`src/rtl/led_fade_driver_if.sv`:
```
// LED fade driver bus.
// Groups the pattern input, the enable, the PWM pin drive and the busy flag.
//   lights  : target pattern, 1 = LED on (master -> slave)
//   enable  : 0 blanks the pins and freezes ramping (master -> slave)
//   led_out : PWM pin drive (slave -> master)
//   busy    : some LED is still fading (slave -> master)
interface led_fade_driver_if #(
  parameter int NLED = 16
);
  logic [NLED-1:0] lights;
  logic            enable;
  logic [NLED-1:0] led_out;
  logic            busy;

  modport master (output lights, output enable, input led_out, input busy);
  modport slave  (input lights, input enable, output led_out, output busy);
endinterface

```
`src/rtl/led_fade_driver.sv`:
```
// led_fade_driver
// Ramps a per-LED brightness level toward the on/off target taken from the
// LED pattern register, and drives each pin with PWM at that level, so that
// pattern rewrites appear as smooth fades.
//
// Ports:
//   clock   : system clock, all logic on posedge
//   reset_n : synchronous active-low reset
//   bus     : led_fade_driver_if.slave (lights, enable, led_out, busy)
//
// Build option: define LED_GAMMA_EN to map level to duty through a square
// law (duty = level*level >> PWM_BITS, full level still fully on). Without
// it, duty equals level.
module led_fade_driver #(
  parameter int NLED     = 16,
  parameter int PWM_BITS = 4,
  parameter int RAMP_DIV = 4
) (
  input  logic              clock,
  input  logic              reset_n,
  led_fade_driver_if.slave  bus
);

  localparam logic [PWM_BITS-1:0] LMAX = '1;
  // Keep the prescaler at least one bit wide so RAMP_DIV=1 stays legal.
  localparam int PRE_W = (RAMP_DIV > 1) ? $clog2(RAMP_DIV) : 1;
  localparam logic [PRE_W-1:0] PRE_LAST = PRE_W'(RAMP_DIV - 1);

  logic [NLED-1:0]     target_reg;
  logic [PWM_BITS-1:0] pwm_cnt_reg;
  logic [PRE_W-1:0]    presc_reg;
  logic [NLED-1:0]     led_out_reg;
  logic [NLED-1:0]     led_next;
  logic [NLED-1:0]     pending;
  logic                tick;

  assign tick = bus.enable && (presc_reg == PRE_LAST);

  // Target capture, free-running PWM counter and enable-gated prescaler.
  always_ff @(posedge clock) begin
    if (!reset_n) begin
      target_reg  <= '0;
      pwm_cnt_reg <= '0;
      presc_reg   <= '0;
      led_out_reg <= '0;
    end else begin
      target_reg  <= bus.lights;
      pwm_cnt_reg <= pwm_cnt_reg + 1'b1;
      if (tick) begin
        presc_reg <= '0;
      end else if (bus.enable) begin
        presc_reg <= presc_reg + 1'b1;
      end
      led_out_reg <= led_next;
    end
  end

  genvar gi;
  generate
    for (gi = 0; gi < NLED; gi++) begin : g_led
      logic [PWM_BITS-1:0] level_reg;
      logic [PWM_BITS-1:0] duty;

      // Saturating ramp toward the captured target, one step per tick.
      always_ff @(posedge clock) begin
        if (!reset_n) begin
          level_reg <= '0;
        end else if (tick) begin
          if (target_reg[gi] && (level_reg != LMAX)) begin
            level_reg <= level_reg + 1'b1;
          end else if (!target_reg[gi] && (level_reg != '0)) begin
            level_reg <= level_reg - 1'b1;
          end
        end
      end

`ifdef LED_GAMMA_EN
      logic [2*PWM_BITS-1:0] level_sq;
      assign level_sq = {{PWM_BITS{1'b0}}, level_reg} * {{PWM_BITS{1'b0}}, level_reg};
      assign duty     = level_sq[2*PWM_BITS-1:PWM_BITS];
`else
      assign duty = level_reg;
`endif

      // Full level is forced on so it never shows the one dark PWM slot.
      assign led_next[gi] = bus.enable && ((level_reg == LMAX) || (duty > pwm_cnt_reg));
      assign pending[gi]  = target_reg[gi] ? (level_reg != LMAX) : (level_reg != '0);
    end
  endgenerate

  assign bus.led_out = led_out_reg;
  assign bus.busy    = |pending;

endmodule

```
`src/flat_wrapper.sv`:
```
// flat-port wrapper written by rule: the top's interface ports become plain ports
module led_fade_driver_flat 
#(
  parameter int NLED     = 16,
  parameter int PWM_BITS = 4,
  parameter int RAMP_DIV = 4
)
  (clock, reset_n, bus_lights, bus_enable, bus_led_out, bus_busy);
  led_fade_driver_if #(.NLED(NLED)) bus_i ();
  input  logic clock;
  input  logic reset_n;
  input wire logic [$bits(bus_i.lights)-1:0] bus_lights;
  input wire logic [$bits(bus_i.enable)-1:0] bus_enable;
  output wire logic [$bits(bus_i.led_out)-1:0] bus_led_out;
  output wire logic [$bits(bus_i.busy)-1:0] bus_busy;
  assign bus_i.lights = bus_lights;
  assign bus_i.enable = bus_enable;
  assign bus_led_out = bus_i.led_out;
  assign bus_busy = bus_i.busy;
  led_fade_driver #(.NLED(NLED), .PWM_BITS(PWM_BITS), .RAMP_DIV(RAMP_DIV)) u_core (.clock(clock), .reset_n(reset_n), .bus(bus_i));
endmodule
```
`config.mk`:
```
export PLATFORM = asap7
export DESIGN_NAME = led_fade_driver_flat
export DESIGN_NICKNAME = d
export VERILOG_FILES = /design/src/rtl/led_fade_driver_if.sv /design/src/rtl/led_fade_driver.sv /design/src/flat_wrapper.sv
export SDC_FILE = /design/constraint.sdc
export NUM_CORES = 1
export LEC_CHECK = 0
export BUFFER_PORTS_ARGS = -buffer_cell BUFx2_ASAP7_75t_R
export CAP_MARGIN = 15
export CORE_MARGIN = 1.5
export CORE_UTILIZATION = 56
export CORNER = BC
export DETAILED_ROUTE_END_ITERATION = 12
export PLACE_DENSITY = 0.8
export REMOVE_ABC_BUFFERS = 1
export SYNTH_ARGS = -nofsm -noshare
export SYNTH_HDL_FRONTEND = slang
export SYNTH_SLANG_ARGS = --single-unit
```
`constraint.sdc`:
```
# times in ps, capacitances in fF
create_clock -name clock -period 199 [get_ports clock]
set_input_delay 39.8 -clock clock [delete_from_list [all_inputs] [get_ports clock]]
set_output_delay 39.8 -clock clock [all_outputs]
set_load 0.5 [all_outputs]
```
## After elaboration in Yosys (flattened, before gate mapping)

Index checks and enable logic that the tools add are counted.

| word-level totals | value |
|---|---|
| register bits after elaboration | 102 |
| output and inout port bits | 17 |

| cells by class | value |
|---|---|
| equal/unequal tests | 33 |
| reduce and logical (&&, ||, !) cells | 131 |
| order comparisons | 16 |
| add/sub/neg operators | 34 |
| mux-type cells | 48 |
| bitwise operators | 1 |

Operators by type and width:

| cell | count |
|---|---|
| 4-bit 2-to-1 mux | 32 |
| 4-bit by 1-bit adder with 4-bit output, second input constant | 17 |
| 4-bit == test, second input constant | 16 |
| 4-bit > comparator | 16 |
| 4-bit inequality test, second input constant | 16 |
| 4-bit nonzero test | 16 |
| 4-bit by 1-bit subtractor with 4-bit output, second input constant | 16 |
| 1-bit logical AND | 49 |
| 2-bit AND reduction | 16 |
| 2-bit nonzero test | 16 |
| 1-bit logical NOT | 16 |
| 1-bit logical OR | 16 |
| 1-bit 2-to-1 mux | 16 |
| 16-bit OR reduction | 1 |
| 2-bit by 1-bit adder with 2-bit output, second input constant | 1 |
| 2-bit == test, second input constant | 1 |
| 2-bit OR reduction | 1 |
| 1-bit inverter | 1 |

## Depth between registers and ports, before layout

| logic depth | value |
|---|---|
| word-level depth | 4 |
| gate-level depth with buffers | 8 |

## Worst setup path before layout

No wires, ideal clock.

| timing path | value |
|---|---|
| path type | register to output |
| start | register u_core.g_led[8].level_reg[2] |
| end | output port bus_busy |
| slack | -25.3 ps |
| arrival time | 184.5 ps |
| stages on the path, launching flop included | 7 |
| path through | DFFHQNx1 > BUFx6f > OR4x1 > OA22x2 > OR4x1 > OR4x1 > OR5x1 |

| between the ends | value |
|---|---|
| longest elaborated chain between the ends | 3 |

Ends and longest elaborated chain:

| what | line | RTL |
|---|---|---|
| start, declared | led_fade_driver.sv:61 | `logic [PWM_BITS-1:0] level_reg;` |
| start signal, assigned | led_fade_driver.sv:70 | `level_reg <= level_reg + 1'b1;` |
| start signal, assigned | led_fade_driver.sv:72 | `level_reg <= level_reg - 1'b1;` |
| 4-bit inequality test or 4-bit nonzero test (tied branches) | led_fade_driver.sv:87 | `assign pending[gi] = target_reg[gi] ? (level_reg != LMAX) : (level_reg != '0);` |
| 1-bit 2-to-1 mux (*) | led_fade_driver.sv:87 |  |
| 16-bit OR reduction (*) | led_fade_driver.sv:92 | `assign bus.busy = \|pending;` |
| end, declared | flat_wrapper.sv:15 | `output wire logic [$bits(bus_i.busy)-1:0] bus_busy;` |

Mark *: on every way between the ends. The rest lies on a longest branch, timed or not.

## Worst setup path after layout

| timing path | value |
|---|---|
| start | register u_core.g_led[7].level_reg[0] |
| end | output port bus_busy |

| between the ends | value |
|---|---|
| longest elaborated chain between the ends | 3 |

Ends and longest elaborated chain:

| what | line |
|---|---|
| start, declared | led_fade_driver.sv:61 |
| start signal, assigned | led_fade_driver.sv:70 |
| start signal, assigned | led_fade_driver.sv:72 |
| 4-bit inequality test or 4-bit nonzero test (tied branches) | led_fade_driver.sv:87 |
| 1-bit 2-to-1 mux (*) | led_fade_driver.sv:87 |
| 16-bit OR reduction (*) | led_fade_driver.sv:92 |

Marks and branches as above.

==> flow_summary.ini <==
[outcome]
outcome = finished, violations left
violations = negative setup slack

[synth]
synth_compound_area_frac = 0.2805
syn_avg_cell_area_um2 = 0.1173
synth_flop_cell = DFFHQNx1
synth_async_sr_flop_share = 0
synth_top_cell_by_area = DFFHQNx1
synth_comb_area_leader = simple AND/OR/NAND/NOR gates
yosys.area_share.adder = 0.001939
syn-cell-area_um2 = 105.3
yosys.area_share.simple = 0.2867
yosysWarnings = 1
synthCells = 897
ys_seq_area_frac = 0.2826
netlist.area_leader.share = 0.2826
synth_seq_cells = 102
ys_types = 36
synth_xor_area_frac = 0.04114
synthTopCellsByArea = DFFHQNx1, BUFx2, OA211x2

[placement]
gp_congestion = 0.5681
pre_cts_slack_ps = -36.51
portBuffers = 35
dp_hpwl_mm = 1.496
placed_area_um2 = 117.3

[pwr]
power.leakage_nw = 92.26
pwr-share-comb = 0.167
swShare = 0.2606
power_switching_w = 0.0003961
peakVddDrop_mv = 5.239
p_int_w = 0.001124
p_seq_frac = 0.521
power.density_nw_per_um2 = 12490
totalPowerFinal_w = 0.001520
p_clk_frac = 0.312

[route]
viasPerCell = 7.412
antenna_left = 0
avgRoutedWirePerCell_um = 1.853
routed-wl-m3_mm = 1.091
drt_wl_total_mm = 2.100
wl_m2_um = 766
drc = 0
drt-pass1-iter-count = 4
drtIter0Drc = 184
wl_m4_um = 201
vias = 8398

[setup_path]
r2r_setup_slack_ps = -9
slowest_stage = DFFHQNx1
cp-end-kind = primary output
rr_endpoint = u_core.g_led[15].duty[2]$_SDFFE_PN0P_
cp_max_fo = 4
path_delay_family = simple AND/OR/NAND/NOR gates
cp_common_cell = OR4x1
crit_path_start = u_core.g_led[7].duty[0]$_SDFFE_PN0P_
cp_num_cells = 6
criticalPathCategory = register to primary output
crit_end = bus_busy
cp.required_ps = 159
crit_chain = OR4x1 -> OR2x2 -> AO221x1 -> OR4x1 -> OR5x1 -> BUFx3
path_buf_inv = 1
reg2reg_depth = 9
max_stage_delay_ps = 46
start_kind = register
crit_arrival_ps = 239
r2r_start = u_core.g_led[15].duty[0]$_SDFFE_PN0P_

[timing]
period_share = 1.400
rsz0062_at_grt = yes
fin_hold_ws_ps = 3.773
period_needed_ps = 278.6
hold_viol = 0
clock_skew_ps = 4.331
slew_headroom = 0.6983
setup_violations = 2
tightest_slew_ps = 96.56
final_max_slew_viol_count = 0
fmax_mhz = 3589
setup_slack_ps = -79.65
tns_ps = -88.60

[grt]
grt_pass1_wl_mm = 3.406
grt_remaining_overflow = 0
grtUsageTotal = 0.09014
grt_max_degree = 41
grt_pass1_vias = 7585

[clock_tree]
clk_latency_ps = 50
clkSlewWorstSetupHoldPaths_ps = 21
cts_root_buffer = BUFx4
cts.path.max_buffers = 2
h-tree-depth = 3
clock_sinks = 102
cts_buffers = 9
cts_tree = built

[cells_and_area]
layout.area.seq_um2 = 29.76
final_cell_mix = BUFx3, INVx1, DFFHQNx1, AND2x2, NAND2x1
finalNetCount = 1049
fillers = 987
stdcell_area_um2 = 121.7
diodes = 0
layout_commonest_cell = BUFx3
largest_reg_flops = 64
multi_input_area_um2 = 64.37
final_layout_size_suffix_gt1_frac = 0.4134
area_delta_synth_final_pct = 15.63

[min_path]
min-delay-path-class = input port to register
hold_depth = 2

[floorplan]
die_h_um = 16.71
io_pins = 36
dieArea_um2 = 279.2
coreArea_um2 = 184.4
start_util = 0.5707
die_w_um = 16.71
row_count = 50

[job]
cap_violations = 0
cells by family (layout without fill, tap and decap cells):
kind of cell,count (synthesis),after routing
buffers and inverters,196,332
adders and majority gates,1,1
DFF,102,102
and+or+nand+nor,321,321
xor gates and xnor gates,27,27
AOI/OAI and AO/OA,250,250
metrics by stage:
step	std cells	utilization
floorplan	809	-
CTS	1132	0.6587
detailed placement	1089	0.6361
global route	1133	0.6598
finish	1133	0.6598
global placement	1089	0.6361
area by class of cell:
type,instances,share of cell area
inverter,108,0.03882
tap,100,0.02396
sequential,102,0.2445
clock inverter,1,0.0008386
multi-input combinational,599,0.5289
timing repair buffer,209,0.1487
clock buffer,14,0.01426
power by group through the flow:
stage	Clock (W)	Combinational, W	Sequential (W)
finish	0.000475	0.000254	0.000791
global route	0.000499	0.000264	0.000792
CTS	0.000480	0.000252	0.000792
detailed placement	0	0.000242	0.000823
global placement	0	0.000240	0.000822
floorplan	0	0.000139	0.000845
synthesized netlist by cell type, types with 26 or more instances:
cell type / n
XNOR2x2: 26
OA21x2: 35
DFFHQNx1: 102
AO22x1: 32
NAND2x1: 63
INVx1: 108
NOR2x1: 31
AND2x2: 65
BUFx2: 83
OR3x1: 38
AND3x1: 56
OA211x2: 49
AO21x1: 46
what timing repair did:
item                                    in CTS  in global routing
hold buffers                                15                  0
pin swaps                                   11                  6
resized for setup                            3                  1
endpoints found under the setup margin       2                  2
setup buffers                               13                  1
hold endpoints to repair                    15                  0
metal layers:
metal | GRT usage | share of wire | up-vias
M3 | 0.1957 | 0.52 | 497
M7 | 0 | 0 | -
M4 | 0.01390 | 0.096 | 45
M6 | 0 | 0 | 0
M5 | 0.01954 | 0.020 | 0
M2 | 0.2032 | 0.36 | 4467
M1 | - | - | 3389
how the worst min path moves through the flow:
stage | from | endpoint | slack (ps)
2_1_floorplan | reset_n | u_core.g_led[7].duty[2]$_SDFFE_PN0P_ | 39
3_3_place_gp | u_core.g_led[12].duty[0]$_SDFFE_PN0P_ | u_core.g_led[12].duty[1]$_SDFFE_PN0P_ | 52
4_1_cts | bus_lights[0] | u_core.target_reg[0]$_SDFF_PN0_ | 2
3_5_place_dp | u_core.g_led[12].duty[0]$_SDFFE_PN0P_ | u_core.g_led[12].duty[1]$_SDFFE_PN0P_ | 53
6_report | bus_lights[0] | u_core.target_reg[0]$_SDFF_PN0_ | 4
5_1_grt | bus_lights[0] | u_core.target_reg[0]$_SDFF_PN0_ | 1
Power figures use the tool's default switching activity.
